==> config.mk <==
export PLATFORM = asap7
export DESIGN_NAME = mem_copy_engine
export DESIGN_NICKNAME = d
export VERILOG_FILES = /design/src/rtl/mem_copy_pkg.sv /design/src/rtl/mem_copy_engine.sv
export SDC_FILE = /design/constraint.sdc
export NUM_CORES = 1
export LEC_CHECK = 0
export BUFFER_PORTS_ARGS = -buffer_cell BUFx2_ASAP7_75t_R
export CAP_MARGIN = 30
export CORE_ASPECT_RATIO = 1.4
export CORE_MARGIN = 1.2
export CORE_UTILIZATION = 52
export CORNER = WC
export DETAILED_ROUTE_END_ITERATION = 8
export PLACE_DENSITY_LB_ADDON = 0.08
export REMOVE_ABC_BUFFERS = 1
export SLEW_MARGIN = 20
export SYNTH_ARGS = -nofsm -noshare
export SYNTH_HDL_FRONTEND = slang
export SYNTH_SLANG_ARGS = --single-unit
==> constraint.sdc <==
# times in ps, capacitances in fF
create_clock -name clk -period 400 [get_ports clk]
set_clock_uncertainty 10 [all_clocks]
set_input_delay 80 -clock clk [delete_from_list [all_inputs] [get_ports clk]]
set_output_delay 80 -clock clk [all_outputs]
set_load 3 [all_outputs]
==> src/rtl/mem_copy_pkg.sv <==
// Shared types and constants for the block-copy engine.
// Holds the FSM state encoding, default widths and pointer steps.
package mem_copy_pkg;

  localparam int AW_DEF = 8;
  localparam int DW_DEF = 8;

  localparam int STEP_UP = 1;
  localparam int STEP_DN = -1;

  typedef enum logic [1:0] {
    IDLE,
    RD,
    WR,
    DONE
  } state_t;

endpackage

==> src/rtl/mem_copy_engine.sv <==
// Byte block-copy master for the data memory port, two cycles per byte.
// Define MEM_COPY_OVERLAP_EN for memmove-safe descending overlap copies.
module mem_copy_engine
  import mem_copy_pkg::*;
#(
  parameter int AW = AW_DEF,
  parameter int DW = DW_DEF
) (
  input  logic          clk,
  input  logic          reset,
  input  logic          start,
  input  logic [AW-1:0] src_addr,
  input  logic [AW-1:0] dst_addr,
  input  logic [AW-1:0] len,
  output logic          busy,
  output logic          done,
  output logic [AW-1:0] DataAddr,
  output logic          MemWrite,
  output logic [DW-1:0] DataIn,
  input  logic [DW-1:0] DataOut
);

  state_t        state;
  logic [AW-1:0] sp;
  logic [AW-1:0] dp;
  logic [AW-1:0] cnt;
  logic [DW-1:0] data_buf;
  logic          down;

  logic [AW-1:0] step;
  logic [AW-1:0] sp_nx;
  logic [AW-1:0] tail;
  logic [AW-1:0] sp_init;
  logic [AW-1:0] dp_init;
  logic          ovl;

`ifdef MEM_COPY_OVERLAP_EN
  logic [AW-1:0] gap;
  // dst lands inside the source window: copy from the top down
  assign gap = dst_addr - src_addr;
  assign ovl = (gap != '0) && (gap < len);
`else
  assign ovl = 1'b0;
`endif

  assign step    = down ? AW'(STEP_DN) : AW'(STEP_UP);
  assign sp_nx   = sp + step;
  assign tail    = len - AW'(1);
  assign sp_init = ovl ? src_addr + tail : src_addr;
  assign dp_init = ovl ? dst_addr + tail : dst_addr;

  // data_buf is cleared outside WR so it doubles as the write-data port
  assign DataIn = data_buf;

  always_ff @(posedge clk or posedge reset) begin
    if (reset) begin
      state    <= IDLE;
      sp       <= '0;
      dp       <= '0;
      cnt      <= '0;
      down     <= 1'b0;
      data_buf <= '0;
      busy     <= 1'b0;
      done     <= 1'b0;
      MemWrite <= 1'b0;
      DataAddr <= '0;
    end else begin
      unique case (state)
        IDLE: begin
          if (start) begin
            sp   <= sp_init;
            dp   <= dp_init;
            cnt  <= len;
            down <= ovl;
            busy <= 1'b1;
            if (len != '0) begin
              state    <= RD;
              DataAddr <= sp_init;
            end else begin
              state <= DONE;
              done  <= 1'b1;
            end
          end
        end
        RD: begin
          data_buf <= DataOut;
          state    <= WR;
          DataAddr <= dp;
          MemWrite <= 1'b1;
        end
        WR: begin
          sp       <= sp_nx;
          dp       <= dp + step;
          cnt      <= cnt - AW'(1);
          MemWrite <= 1'b0;
          data_buf <= '0;
          if (cnt == AW'(1)) begin
            state    <= DONE;
            done     <= 1'b1;
            DataAddr <= '0;
          end else begin
            state    <= RD;
            DataAddr <= sp_nx;
          end
        end
        DONE: begin
          state <= IDLE;
          busy  <= 1'b0;
          done  <= 1'b0;
        end
        default: state <= IDLE;
      endcase
    end
  end

endmodule

==> asap7_excerpts/config.mk <==
# Excerpt of asap7/config.mk
# A value set with ?= is a default, which the design's own settings replace.
export DONT_USE_CELLS          = *x1p*_ASAP7* *xp*_ASAP7*
export DONT_USE_CELLS          += SDF* ICG*
export MIN_ROUTING_LAYER       ?= M2
export MIN_CLK_ROUTING_LAYER   ?= M4
export MAX_ROUTING_LAYER       ?= M7
==> asap7_excerpts/tech.lef <==
# Excerpt of asap7/lef/asap7_tech_1x_201209.lef
LAYER M2
  TYPE ROUTING ;
  DIRECTION HORIZONTAL ;
  WIDTH 0.018 ;
  PITCH 0.045 0.036 ;
END M2
LAYER M3
  TYPE ROUTING ;
  DIRECTION VERTICAL ;
  PITCH 0.036 ;
  WIDTH 0.018 ;
END M3
LAYER M4
  TYPE ROUTING ;
  DIRECTION HORIZONTAL ;
  PITCH 0.048 ;
  WIDTH 0.024 ;
END M4
LAYER M5
  TYPE ROUTING ;
  DIRECTION VERTICAL ;
  PITCH 0.048 ;
  WIDTH 0.024 ;
END M5
LAYER M6
  TYPE ROUTING ;
  DIRECTION HORIZONTAL ;
  PITCH 0.064 ;
  WIDTH 0.032 ;
END M6
LAYER M7
  TYPE ROUTING ;
  DIRECTION VERTICAL ;
  PITCH 0.064 ;
  WIDTH 0.032 ;
  TYPE ROUTING ;
  DIRECTION VERTICAL ;
END M7
# Excerpt of asap7/lef/asap7sc7p5t_28_R_1x_220121a.lef
SITE asap7sc7p5t
  CLASS CORE ;
  SIZE 0.054 BY 0.270 ;
END asap7sc7p5t
==> asap7_excerpts/setRC.tcl <==
# Excerpt of asap7/setRC.tcl
# Resistance in kohm and capacitance in fF, per um of wire. Final timing uses extracted values instead.
set_layer_rc -layer M2 -resistance 4.62311E-02 -capacitance 1.84542E-01
set_layer_rc -layer M3 -resistance 3.63251E-02 -capacitance 1.53955E-01
set_layer_rc -layer M4 -resistance 2.03083E-02 -capacitance 1.89434E-01
set_layer_rc -layer M5 -resistance 1.93005E-02 -capacitance 1.71593E-01
set_layer_rc -layer M6 -resistance 1.18619E-02 -capacitance 1.76146E-01
set_layer_rc -layer M7 -resistance 1.25311E-02 -capacitance 1.47030E-01
set_wire_rc -signal -resistance 3.23151E-02 -capacitance 1.73323E-01
set_wire_rc -clock -resistance 5.13971E-02 -capacitance 1.44549E-01
==> asap7_excerpts/cells.lib <==
/* An excerpt, not the whole library; the values are those that the flow read. Cells: for some kinds
   of gate, the type with the most instances after synthesis (run 1). Some cells of the worst setup
   path after layout (run 1) are included. Some of that path's arcs have their delay table, with
   only the index points near the path's slews and loads. All files have the units and conditions of
   the first. Everything else is left out. */
/* asap7/lib/NLDM/asap7sc7p5t_AO_RVT_SS_nldm_211120.lib.gz */
library (asap7sc7p5t_AO_RVT_SS_nldm_211120) {
  delay_model : table_lookup;
  capacitive_load_unit (1,ff);
  leakage_power_unit : "1pW";
  time_unit : "1ps";
  voltage_unit : "1V";
  nom_temperature : 100;
  nom_voltage : 0.63;
  operating_conditions (PVT_0P63V_100C) {
    process : 1;
    temperature : 100;
    voltage : 0.63;
  }
  cell (AO21x1_ASAP7_75t_R) {
    area : 0.08748;
    leakage_power () {
      value : 1595.57;
    }
    pin (Y) {
      direction : output;
      function : "(A1 * A2) + (B)";
    }
    pin (A1) {
      direction : input;
      capacitance : 0.514506;
    }
    pin (A2) {
      direction : input;
      capacitance : 0.528252;
    }
    pin (B) {
      direction : input;
      capacitance : 0.529141;
    }
  }
}
/* asap7/lib/NLDM/asap7sc7p5t_INVBUF_RVT_SS_nldm_220122.lib.gz */
library (asap7sc7p5t_INVBUF_RVT_SS_nldm_211120) {
  cell (INVx1_ASAP7_75t_R) {
    area : 0.04374;
    leakage_power () {
      value : 707.158;
    }
    pin (Y) {
      direction : output;
      function : "!A";
    }
    pin (A) {
      direction : input;
      capacitance : 0.578766;
    }
  }
}
/* asap7/lib/NLDM/asap7sc7p5t_SEQ_RVT_SS_nldm_220123.lib */
library (asap7sc7p5t_SEQ_RVT_SS_nldm_220123) {
  lu_table_template (delay_template_7x7) {
    variable_1 : input_net_transition;
    variable_2 : total_output_net_capacitance;
  }
  cell (DFFASRHQNx1_ASAP7_75t_R) {
    area : 0.37908;
    leakage_power () {
      value : 4004.39;
    }
    pin (QN) {
      direction : output;
      function : "IQN";
      timing () {
        related_pin : "CLK";
        timing_sense : non_unate;
        timing_type : rising_edge;
        cell_fall (delay_template_7x7) {
          index_1 ("40, 80");
          index_2 ("1.44, 2.88, 5.76");
          values ( \
            "102.134, 116.347, 136.878", \
            "113.186, 127.4, 147.952" \
          );
        }
      }
    }
    pin (CLK) {
      direction : input;
      capacitance : 0.433982;
    }
    pin (D) {
      direction : input;
      capacitance : 0.527811;
    }
    pin (RESETN) {
      direction : input;
      capacitance : 0.704025;
    }
    pin (SETN) {
      direction : input;
      capacitance : 1.02641;
    }
    ff (IQN,IQNN) {
      clear : "!SETN";
      clocked_on : "CLK";
      next_state : "!D";
      preset : "!RESETN";
    }
  }
}
/* asap7/lib/NLDM/asap7sc7p5t_SIMPLE_RVT_SS_nldm_211120.lib.gz */
library (asap7sc7p5t_SIMPLE_RVT_SS_nldm_211120) {
  lu_table_template (delay_template_7x7_x1) {
    variable_1 : input_net_transition;
    variable_2 : total_output_net_capacitance;
  }
  cell (AND2x2_ASAP7_75t_R) {
    area : 0.08748;
    leakage_power () {
      value : 2258.46;
    }
    pin (Y) {
      direction : output;
      function : "(A * B)";
    }
    pin (A) {
      direction : input;
      capacitance : 0.447496;
    }
    pin (B) {
      direction : input;
      capacitance : 0.490388;
    }
  }
  cell (AND3x2_ASAP7_75t_R) {
    area : 0.10206;
    pin (Y) {
      direction : output;
      function : "(A * B * C)";
      timing () {
        related_pin : "A";
        timing_sense : positive_unate;
        timing_type : combinational;
        cell_rise (delay_template_7x7_x1) {
          index_1 ("10, 20, 40, 80");
          index_2 ("1.44, 2.88");
          values ( \
            "40.6604, 47.2846", \
            "43.343, 49.9639", \
            "49.6849, 56.2925", \
            "60.5579, 67.3084" \
          );
        }
      }
    }
    pin (A) {
      direction : input;
      capacitance : 0.548068;
    }
    pin (B) {
      direction : input;
      capacitance : 0.509482;
    }
    pin (C) {
      direction : input;
      capacitance : 0.542222;
    }
  }
  cell (NAND3x1_ASAP7_75t_R) {
    area : 0.16038;
    pin (Y) {
      direction : output;
      function : "(!A) + (!B) + (!C)";
      timing () {
        related_pin : "C";
        timing_sense : negative_unate;
        timing_type : combinational;
        cell_rise (delay_template_7x7_x1) {
          index_1 ("20, 40, 80, 160");
          index_2 ("0.72, 1.44");
          values ( \
            "25.7117, 30.7018", \
            "33.1053, 38.0944", \
            "45.269, 51.6593", \
            "62.1968, 71.0444" \
          );
        }
      }
    }
    pin (A) {
      direction : input;
      capacitance : 1.2053;
    }
    pin (B) {
      direction : input;
      capacitance : 1.17111;
    }
    pin (C) {
      direction : input;
      capacitance : 1.11928;
    }
  }
  cell (OR5x1_ASAP7_75t_R) {
    area : 0.11664;
    pin (Y) {
      direction : output;
      function : "(A) + (B) + (C) + (D) + (E)";
      timing () {
        related_pin : "D";
        timing_sense : positive_unate;
        timing_type : combinational;
        cell_fall (delay_template_7x7_x1) {
          index_1 ("20, 40, 80");
          index_2 ("1.44, 2.88");
          values ( \
            "79.7066, 90.896", \
            "82.9926, 94.1743", \
            "88.6694, 99.8168" \
          );
        }
      }
    }
    pin (A) {
      direction : input;
      capacitance : 0.483058;
    }
    pin (B) {
      direction : input;
      capacitance : 0.434739;
    }
    pin (C) {
      direction : input;
      capacitance : 0.433194;
    }
    pin (D) {
      direction : input;
      capacitance : 0.434474;
    }
    pin (E) {
      direction : input;
      capacitance : 0.47167;
    }
  }
}
# The excerpt's cells in the synthesized netlist (run 1)
# synth_cells_by_type
lib_cell	count	total_area_um2
INVx1	48	2.100
DFFASRHQNx1	45	17.059
AO21x1	25	2.187
AND2x2	17	1.487
OR5x1	3	0.350
NAND3x1	1	0.160
AND3x2	1	0.102
other types (37)	178	20.631
all cells	318	44.075

# Worst setup path after layout (run 1), arc by arc
# With extracted wires. A load is pins plus wire; the timer also models wire resistance, so a delay can differ from the table's value at that load.
# layout_launch
kind	register to register
launch_clock_arrival_ps	89.2
# layout_path_arcs
lib_cell	pins	edges	input_wire_delay_ps	in_slew_ps	output_load_fF	arc_delay_ps
DFFASRHQNx1	CLK -> QN	rise -> fall	0.0	72.2	1.49	111.4
OR4x1	B -> Y	fall -> fall	0.2	45.1	2.74	76.3
OR5x1	D -> Y	fall -> fall	0.7	44.1	2.44	91.2
NAND3x1	C -> Y	fall -> rise	0.2	45.4	0.67	34.4
AND3x2	A -> Y	rise -> rise	0.1	37.7	0.64	45.3
# layout_capture
arrival_time_ps	449.1
required_ps	455.1
path_slack_ps	6.0

==> run_results.csv, run 1 <==
group,metric,value,unit
die,start_util,0.5420,
die,fp.dieH,13.29,um
logic_synthesis,syn_area,44.08,um^2
final_layout,regArea,17.06,um^2
pwr,vdd_drop_max,0.001286,V
pwr,p_switching,0.04852,mW
final_layout,final_cell_area,55.16,um^2
drt,drc_errors,0,
drt,antenna_left,0,
timing,final.period_utilization,0.9849,
final_layout,n_antenna_cell,0,
flow_run,cap_violations,0,
cts,clk_pin_slew,72,ps
logic_synthesis,synth_ff_type,"DFFASRHQNx1",
pwr,p_clk_frac,0.364,
critical_path,crit-reg2reg-launch,"dp[0]$_DFFE_PP0P_",
pwr,power_density,2549,nW/um^2
cts,ctsLongestPathBuffers,2,
final_layout,area_growth,25.14,%
die,core,81.31,um^2
logic_synthesis,ys_ff_latch,45,
final_layout,final_cell_count_no_fill,528,
pwr,p_sw_frac,0.3451,
timing,max_slew_margin,0.4943,
logic_synthesis,async_reset_ff_frac,1.000,
grt,gr-total-overflow,0,
grt,grt_max_degree,24,
grt,m3_usage,0.1932,
timing,slew_viol_final,0,
min_path,hp-class,"in2async",
logic_synthesis,synth_cell_types,44,
logic_synthesis,postSynthAreaPerCell,0.1386,um^2
pwr,power.internal,0.09139,mW
timing,whs,4.123,ps
drt,drt_iter0_drc,69,
grt,grt_util_m4,0.02388,
final_layout,drive_gt1_frac,0.3778,
placed_design,placed_cells,512,
placed_design,post-place-ws,13.40,ps
critical_path,worst-setup-path-type,"reg2reg",
die,die_w,10.18,um
placed_design,dpl.hpwl,785.3,um
timing,fin_crit,394.0,ps
timing,setup_viol,0,
placed_design,gp_congestion,0.5582,
die,pin_count,54,
placed_design,place_area,53.68,um^2
drt,wl_per_cell,1.924,um
pwr,pwr-share-comb,0.136,
critical_path,crit_start,"dp[0]$_DFFE_PP0P_",
logic_synthesis,synth_cells,318,
placed_design,portBuffers,53,
cts,root_buffer,"BUFx2",
pwr,p_seq_frac,0.500,
die,die-area,135.3,um^2
final_layout,most-common-layout-cells,"BUFx2, INVx1, DFFASRHQNx1, TIEHIx1, AO21x1",
final_layout,n_fill_cell,463,
critical_path,worstSetupEndpointType,"flop",
timing,finalHoldViolations,0,
logic_synthesis,yosys_warnings,1,
cts,numCtsBuffers,5,
timing,tightest_slew,161.8,ps
critical_path,start_kind,"flop",
grt,grt_pass1_wl,1597,um
grt,grt.busiest_layer,"M2",
critical_path,worstPathRequired,455,ps
critical_path,cp_max_fo,3,
pwr,finalPower,0.1406,mW
cts,cts_tree,"done",
final_layout,final_nets,484,
cts,h-tree-depth,2,
drt,dr.pass1.iters,4,
final_layout,final_common_cell,"BUFx2",
grt,use_m2,0.2006,
timing,rsz0062_at_grt,"yes",
logic_synthesis,seq_area_frac_synth,0.3870,
timing,fmax,2.538,GHz
drt,dr_total_vias,3559,
drt,vias_per_cell,6.741,
final_layout,multiInputGateArea,22.77,um^2
pwr,p_leak,703.7,nW
timing,setup_slack,6.028,ps
die,core.rowCount,39,
grt,first_global_vias,3285,
drt,routed_wl,1016,um
cts,cts_num_sinks,45,
grt,grt_util_all_layers,0.09254,
cts,clock_latency,90,ps
critical_path,worstPathArrival,449,ps
outcome,status,"finished clean",
critical path: stages, from the launching register on:
cell and delay (ps):
DFFASRHQNx1 111, OR4x1 76, OR5x1 91, NAND3x1 34, AND3x2 45
synthesized netlist by cell type (2+ instances only):
| cell | number | share of area |
|---|---|---|
| NAND2x1 | 8 | 0.016 |
| BUFx4f | 2 | 0.0053 |
| XNOR2x2 | 6 | 0.022 |
| DFFASRHQNx1 | 45 | 0.39 |
| AND5x1 | 2 | 0.0053 |
| AND2x2 | 17 | 0.034 |
| BUFx6f | 3 | 0.0099 |
| OR2x2 | 2 | 0.0040 |
| AO22x1 | 18 | 0.054 |
| OA21x2 | 11 | 0.025 |
| AO221x1 | 7 | 0.023 |
| AND4x1 | 4 | 0.0093 |
| BUFx3 | 10 | 0.020 |
| OA211x2 | 6 | 0.016 |
| NOR2x1 | 8 | 0.016 |
| OR5x1 | 3 | 0.0079 |
| OAI21x1 | 10 | 0.026 |
| BUFx2 | 9 | 0.015 |
| AO21x1 | 25 | 0.050 |
| OR3x1 | 10 | 0.020 |
| OAI22x1 | 6 | 0.020 |
| AND3x1 | 14 | 0.028 |
| AOI22x1 | 8 | 0.026 |
| AO31x2 | 3 | 0.016 |
| AOI21x1 | 4 | 0.011 |
| INVx1 | 48 | 0.048 |
| AO32x1 | 5 | 0.013 |
| XOR2x2 | 2 | 0.0073 |
| OR4x1 | 7 | 0.016 |
state kept, by name (all words and copies together), names as in the netlist:
name	cells
MemWrite	1
state	2
DataIn	8
done	1
sp	8
dp	8
busy	1
DataAddr	8
cnt	8
stage by stage:
stage          utilization  setup TNS, ps
4_1_cts             0.6679              0
2_1_floorplan            -          -7472
5_1_grt             0.6783        -0.1842
6_report            0.6783              0
3_3_place_gp        0.6602              0
3_5_place_dp        0.6602              0
what timing repair did:
item	in CTS	in global routing
setup endpoints to repair	0	13
endpoints found under the hold margin	0	3
hold buffers	0	3
setup buffers	0	4
resized for setup	0	4
area by class of cell:
type	instances	share of cell area
Clock buffer	5	0.006609
Clock inverter	3	0.004758
Inverter	49	0.03965
Multi-Input combinational cell	200	0.4129
Sequential cell	45	0.3093
Tap cell	78	0.04124
Tie cell	45	0.03569
Timing Repair Buffer	103	0.1499
kinds of logic (layout without fill, tap and decap cells):
kind of cell             Yosys count  after routing  synth area share
AO/OA/AOI/OAI                    109            109            0.3066
adder cells (fa/ha/maj)            1              1          0.002977
buffers and inverters             73            160           0.09924
AND/OR/NAND/NOR                   81             82            0.1740
other                              1             45         0.0009924
flip-flops                        45             45            0.3870
XOR/XNOR                           8              8           0.02911
power by group through the flow:
stage | Sequential (mW) | Clock (mW) | Combinational, mW
2_1_floorplan | 0.0726 | 0 | 0.0100
3_3_place_gp | 0.0725 | 0 | 0.0186
3_5_place_dp | 0.0726 | 0 | 0.0186
4_1_cts | 0.0703 | 0.0514 | 0.0187
5_1_grt | 0.0704 | 0.0547 | 0.0204
6_report | 0.0703 | 0.0511 | 0.0192
path summary, 6_finish.rpt:
kind / endpoint / slack (ps) / depth (start not counted)
worst max register to register: dp[7]$_DFFE_PP0P_ / 6 / 4
worst min register to register: DataAddr[6]$_DFFE_PP0P_ / 75 / 1
max in group asynchronous: dp[3]$_DFFE_PP0P_ / 239 / 3
worst max-delay path: dp[7]$_DFFE_PP0P_ / 6 / 4
min in group clk: dp[1]$_DFFE_PP0P_ / 17 / 3
worst min-delay path: MemWrite$_DFFE_PP0P_ / 4 / 2
metal layers:
metal	wire [um]	share of wire
M3	524	0.52
M6	0	0
M2	341	0.34
M5	47	0.046
M4	103	0.10
M7	0	0
(Power assumes the default switching activity.)
==> run 2: changes to the inputs <==
--- a/config.mk
+++ b/config.mk
@@ -7,7 +7,7 @@
 export LEC_CHECK = 0
 export BUFFER_PORTS_ARGS = -buffer_cell BUFx2_ASAP7_75t_R
 export CAP_MARGIN = 30
-export CORE_ASPECT_RATIO = 1.4
+export CORE_ASPECT_RATIO = 1.25
 export CORE_MARGIN = 1.2
 export CORE_UTILIZATION = 52
 export CORNER = WC
==> run 2 against run 1 <==
Effect of this change:
- the flow now finishes with violations (negative setup slack)
- die area fell by 0.25%
- flip-flop and latch count did not move
- critical path type unchanged
- setup slack got worse by 11 ps
==> run_results.csv, run 2 (synthesis results as in run 1) <==
group,metric,value,unit
outcome,status,"complete, but fails checks",
outcome,violations,"negative setup slack",
cts,clock_latency,86,ps
timing,setup_slack,-4.882,ps
critical_path,r2r_slack,-5,ps
final_layout,final_common_cell,"BUFx2",
critical_path,r2r_cells,5,
timing,fmax,2.470,GHz
timing,finalHoldViolations,0,
cts,clk_pin_slew,66,ps
die,pin_count,54,
grt,grt_util_all_layers,0.09254,
placed_design,gp_congestion,0.5351,
cts,ctsLongestPathBuffers,2,
critical_path,worst-setup-path-type,"reg2reg",
drt,drt_iter0_drc,91,
cts,numCtsBuffers,5,
drt,drc_errors,0,
timing,final.period_utilization,1.012,
critical_path,worstPathRequired,443,ps
drt,wl_per_cell,1.975,um
grt,first_global_vias,3254,
placed_design,portBuffers,53,
final_layout,area_growth,23.72,%
die,core,81.46,um^2
critical_path,worstPathArrival,448,ps
die,die_w,10.63,um
pwr,p_leak,680.5,nW
timing,max_slew_margin,0.5530,
placed_design,placed_cells,506,
timing,tightest_slew,143.0,ps
final_layout,n_antenna_cell,0,
timing,whs,5.296,ps
min_path,hp-class,"in2async",
final_layout,most-common-layout-cells,"BUFx2, INVx1, DFFASRHQNx1, TIEHIx1, AO21x1",
cts,cts_num_sinks,45,
drt,dr_total_vias,3661,
critical_path,crit-reg2reg-launch,"state[0]$_DFFE_PP0P_",
timing,setup_viol,6,
final_layout,final_nets,479,
critical_path,slowest_delay,125,ps
pwr,power_density,2771,nW/um^2
drt,routed_wl,1025,um
die,die-area,135.0,um^2
die,fp.dieH,12.69,um
cts,cts_tree,"done",
pwr,vdd_drop_max,0.001019,V
timing,fin_tns_setup,-8.945,ps
cts,h-tree-depth,2,
timing,rsz0062_at_grt,"yes",
timing,slew_viol_final,0,
placed_design,dpl.hpwl,775.8,um
drt,dr.pass1.iters,4,
critical_path,cp_max_fo,14,
final_layout,final_cell_count_no_fill,519,
flow_run,cap_violations,0,
critical_path,start_kind,"flop",
drt,antenna_left,0,
critical_path,worstSetupEndpointType,"flop",
critical_path,worstReg2RegEnd,"sp[2]$_DFFE_PP0P_",
grt,grt_max_degree,22,
grt,grt_pass1_wl,1611,um
timing,fin_crit,404.9,ps
die,core.rowCount,37,
grt,gr-total-overflow,0,
cts,root_buffer,"BUFx2",
final_layout,fin_util,0.6694,
critical_path,critPathSlowestCell,"DFFASRHQNx1",
drt,vias_per_cell,7.054,
die,start_util,0.5411,
critical_path,path_cells,"INVx1, AO21x1, INVx3, OA211x2, AOI21x1",
final_layout,drive_gt1_frac,0.3730,
placed_design,post-place-ws,4.458,ps
final_layout,n_fill_cell,479,
[run 2: stage by stage]
stage          area [um^2]  power, mW
2_1_floorplan        43.80    0.08267
3_3_place_gp         53.22    0.09100
4_1_cts              54.28     0.1518
6_report             54.53     0.1511
5_1_grt              54.53     0.1560
3_5_place_dp         53.22    0.09111
[run 2: worst max-delay path: cells and delay by family, from the launching register on]
kind	cells	cell delay [ps]
DFF	1	125
AOI/OAI and AO/OA	3	141
buffers and inverters	2	94
[run 2: how the worst max path moves through the flow]
stage	from	to	cells after the start
2_1_floorplan	state[0]$_DFFE_PP0P_	sp[2]$_DFFE_PP0P_	5
3_3_place_gp	state[0]$_DFFE_PP0P_	DataAddr[0]$_DFFE_PP0P_	5
3_5_place_dp	state[0]$_DFFE_PP0P_	DataAddr[3]$_DFFE_PP0P_	5
4_1_cts	state[0]$_DFFE_PP0P_	DataAddr[3]$_DFFE_PP0P_	5
5_1_grt	state[0]$_DFFE_PP0P_	sp[2]$_DFFE_PP0P_	5
6_report	state[0]$_DFFE_PP0P_	sp[2]$_DFFE_PP0P_	5
[run 2: timing repair]
action | in CTS | in global routing
hold buffers | 0 | 0
gates resized for setup | 0 | 2
endpoints found under the setup margin | 3 | 9
gates cloned | 1 | 0
pin swaps | 0 | 0
setup buffers | 2 | 2
[run 2: final cells by class]
cell class              instances  area [um^2]  area share
flip-flops and latches         45        17.06      0.3128
multi-input cells             199        22.66      0.4155
clock buffers                   8       0.8456     0.01551
repair buffers                 99        7.655      0.1404
tie cells                      45        1.968     0.03610
inverters                      49        2.187     0.04011
well taps                      74        2.158     0.03957
[run 2: power by group]
group	switching (mW)	internal, mW	leakage, nW
clock network	0.0337	0.0284	14.1
registers	0.000255	0.0700	100
logic	0.0107	0.00745	566
[run 2: metal layers]
layer	routed length (um)	global-route usage	up-vias
M1	-	-	1337
M7	0	0	-
M2	370	0.2105	2034
M3	514	0.1889	255
M4	111	0.02602	35
M5	28	0.02557	0
M6	0	0	0
==> run 3: changes to the inputs <==
--- a/config.mk
+++ b/config.mk
@@ -12,6 +12,7 @@
 export CORE_UTILIZATION = 52
 export CORNER = WC
 export DETAILED_ROUTE_END_ITERATION = 8
+export GPL_TIMING_DRIVEN = 0
 export PLACE_DENSITY_LB_ADDON = 0.08
 export REMOVE_ABC_BUFFERS = 1
 export SLEW_MARGIN = 20
==> run 3 against run 2 <==
Effect of this change:
- the run still ends with negative setup slack unresolved
- highest routed layer unchanged
- sequential power about the same
- via count down 0.93%
- utilization up 2.5 points
==> run_results.csv, run 3 (synthesis results as in run 1) <==
group,metric,value,unit
cts,cts_num_sinks,45,
timing,setup_slack,-1.561,ps
final_layout,n_fill_cell,434,
critical_path,crit-reg2reg-launch,"dp[1]$_DFFE_PP0P_",
outcome,status,"complete, but fails checks",
cts,h-tree-depth,2,
outcome,violations,"negative setup slack",
final_layout,final_common_cell,"BUFx2",
grt,gr-total-overflow,0,
critical_path,cp_max_fo,5,
critical_path,worstSetupEndpointType,"flop",
cts,clock_latency,86,ps
die,core.rowCount,37,
timing,finalHoldViolations,0,
final_layout,n_antenna_cell,0,
drt,antenna_left,0,
die,core,81.46,um^2
grt,grt_util_all_layers,0.09099,
drt,drt_iter0_drc,115,
timing,rsz0062_at_grt,"yes",
cts,clk_pin_slew,67,ps
grt,first_global_vias,3183,
critical_path,worstPathArrival,479,ps
cts,ctsLongestPathBuffers,2,
critical_path,start_kind,"flop",
placed_design,portBuffers,53,
cts,root_buffer,"BUFx2",
die,die-area,135.0,um^2
pwr,power_density,2736,nW/um^2
placed_design,gp_congestion,0.5157,
critical_path,worstPathRequired,477,ps
timing,whs,7.784,ps
die,fp.dieH,12.69,um
min_path,whs_path_depth,3,
cts,numCtsBuffers,5,
final_layout,area_growth,28.38,%
drt,vias_per_cell,6.948,
placed_design,placed_cells,476,
final_layout,most-common-layout-cells,"BUFx2, DFFASRHQNx1, TIEHIx1, INVx1, AO21x1",
pwr,p_leak,764.4,nW
final_layout,drive_gt1_frac,0.3906,
min_path,min_to,"dp[2]$_DFFE_PP0P_",
critical_path,r2r_slack,-2,ps
die,start_util,0.5411,
pwr,finalPower,0.1548,mW
timing,tightest_slew,129.0,ps
grt,grt_pass1_wl,1569,um
drt,dr.pass1.iters,4,
placed_design,dpl.hpwl,710,um
die,die_w,10.63,um
timing,final.period_utilization,1.004,
critical_path,worstReg2RegEnd,"dp[7]$_DFFE_PP0P_",
placed_design,post-place-ws,-201.6,ps
min_path,hp-start,"dst_addr[2]",
critical_path,r2r_cells,5,
min_path,hp-class,"in2reg",
drt,wl_per_cell,1.992,um
timing,fmax,2.490,GHz
final_layout,fin_util,0.6946,
timing,fin_crit,401.6,ps
critical_path,worst-setup-path-type,"reg2reg",
pwr,vdd_drop_max,0.001298,V
final_layout,final_cell_count_no_fill,522,
timing,slew_viol_final,0,
final_layout,final_nets,482,
flow_run,cap_violations,0,
die,pin_count,54,
drt,drc_errors,0,
drt,dr_total_vias,3627,
drt,routed_wl,1040,um
cts,cts_tree,"done",
grt,grt_max_degree,25,
timing,max_slew_margin,0.5969,
timing,setup_viol,1,
## run 3: cell count changes in the layout (fill, tap and decap cells not counted), sizes merged
cell  before  now
BUF      107  110
## run 3: worst max-delay path, cell delays in order, from the launching register on
cell and delay, ps:
DFFASRHQNx1 111, OR4x1 82, OR5x1 89, BUFx3 37, OR3x1 45, AND3x2 28
## run 3: metal layers
layer  part of all wire  up-vias  GRT usage  routed length, um
M1                    -     1343          -                  -
M2                 0.35     1967     0.2096                368
M3                 0.50      287     0.1821                516
M4                 0.12       30    0.02905                128
M5                0.026        0    0.02377                 27
M6                    0        0          0                  0
M7                    0        -          0                  0
## run 3: repair_timing
item | 4_1_cts | 5_1_grt
hold buffers | 1 | 0
setup endpoints to repair | 32 | 24
gates resized for setup | 24 | 6
pin swaps | 5 | 9
hold endpoints to repair | 7 | 0
setup buffers | 23 | 15
## run 3: how the worst max path moves through the flow
| stage | startpoint | endpoint |
|---|---|---|
| after floorplan | state[0]$_DFFE_PP0P_ | sp[2]$_DFFE_PP0P_ |
| after global placement | state[1]$_DFFE_PP0P_ | DataAddr[7]$_DFFE_PP0P_ |
| after global routing | dp[1]$_DFFE_PP0P_ | dp[7]$_DFFE_PP0P_ |
| after detailed placement | state[0]$_DFFE_PP0P_ | sp[2]$_DFFE_PP0P_ |
| after CTS | state[1]$_DFFE_PP0P_ | DataAddr[6]$_DFFE_PP0P_ |
| final | dp[1]$_DFFE_PP0P_ | dp[7]$_DFFE_PP0P_ |
## run 3: final cells by class
| class | count | area, um^2 | share of cell area |
|---|---|---|---|
| multi-input cells | 199 | 22.86 | 0.4040 |
| flip-flops and latches | 45 | 17.06 | 0.3015 |
| repair buffers | 102 | 9.258 | 0.1636 |
| inverters | 49 | 2.362 | 0.04174 |
| well taps | 74 | 2.158 | 0.03813 |
| tie cells | 45 | 1.968 | 0.03478 |
| clock buffers | 8 | 0.9185 | 0.01623 |
## run 3: report_power, final
group / internal, mW / leakage, nW / switching [mW]
Combinational: 0.00768 / 648 / 0.0107
Sequential: 0.0700 / 100 / 0.000258
Clock: 0.0314 / 15.6 / 0.0340
## run 3: stage by stage
step | cell area (um^2) | TNS [ps]
floorplan | 43.80 | -7472
global placement | 49.82 | -13807
detailed placement | 51.42 | -2526
CTS | 55.26 | -19.26
global route | 56.59 | -14.73
finish | 56.59 | -1.561
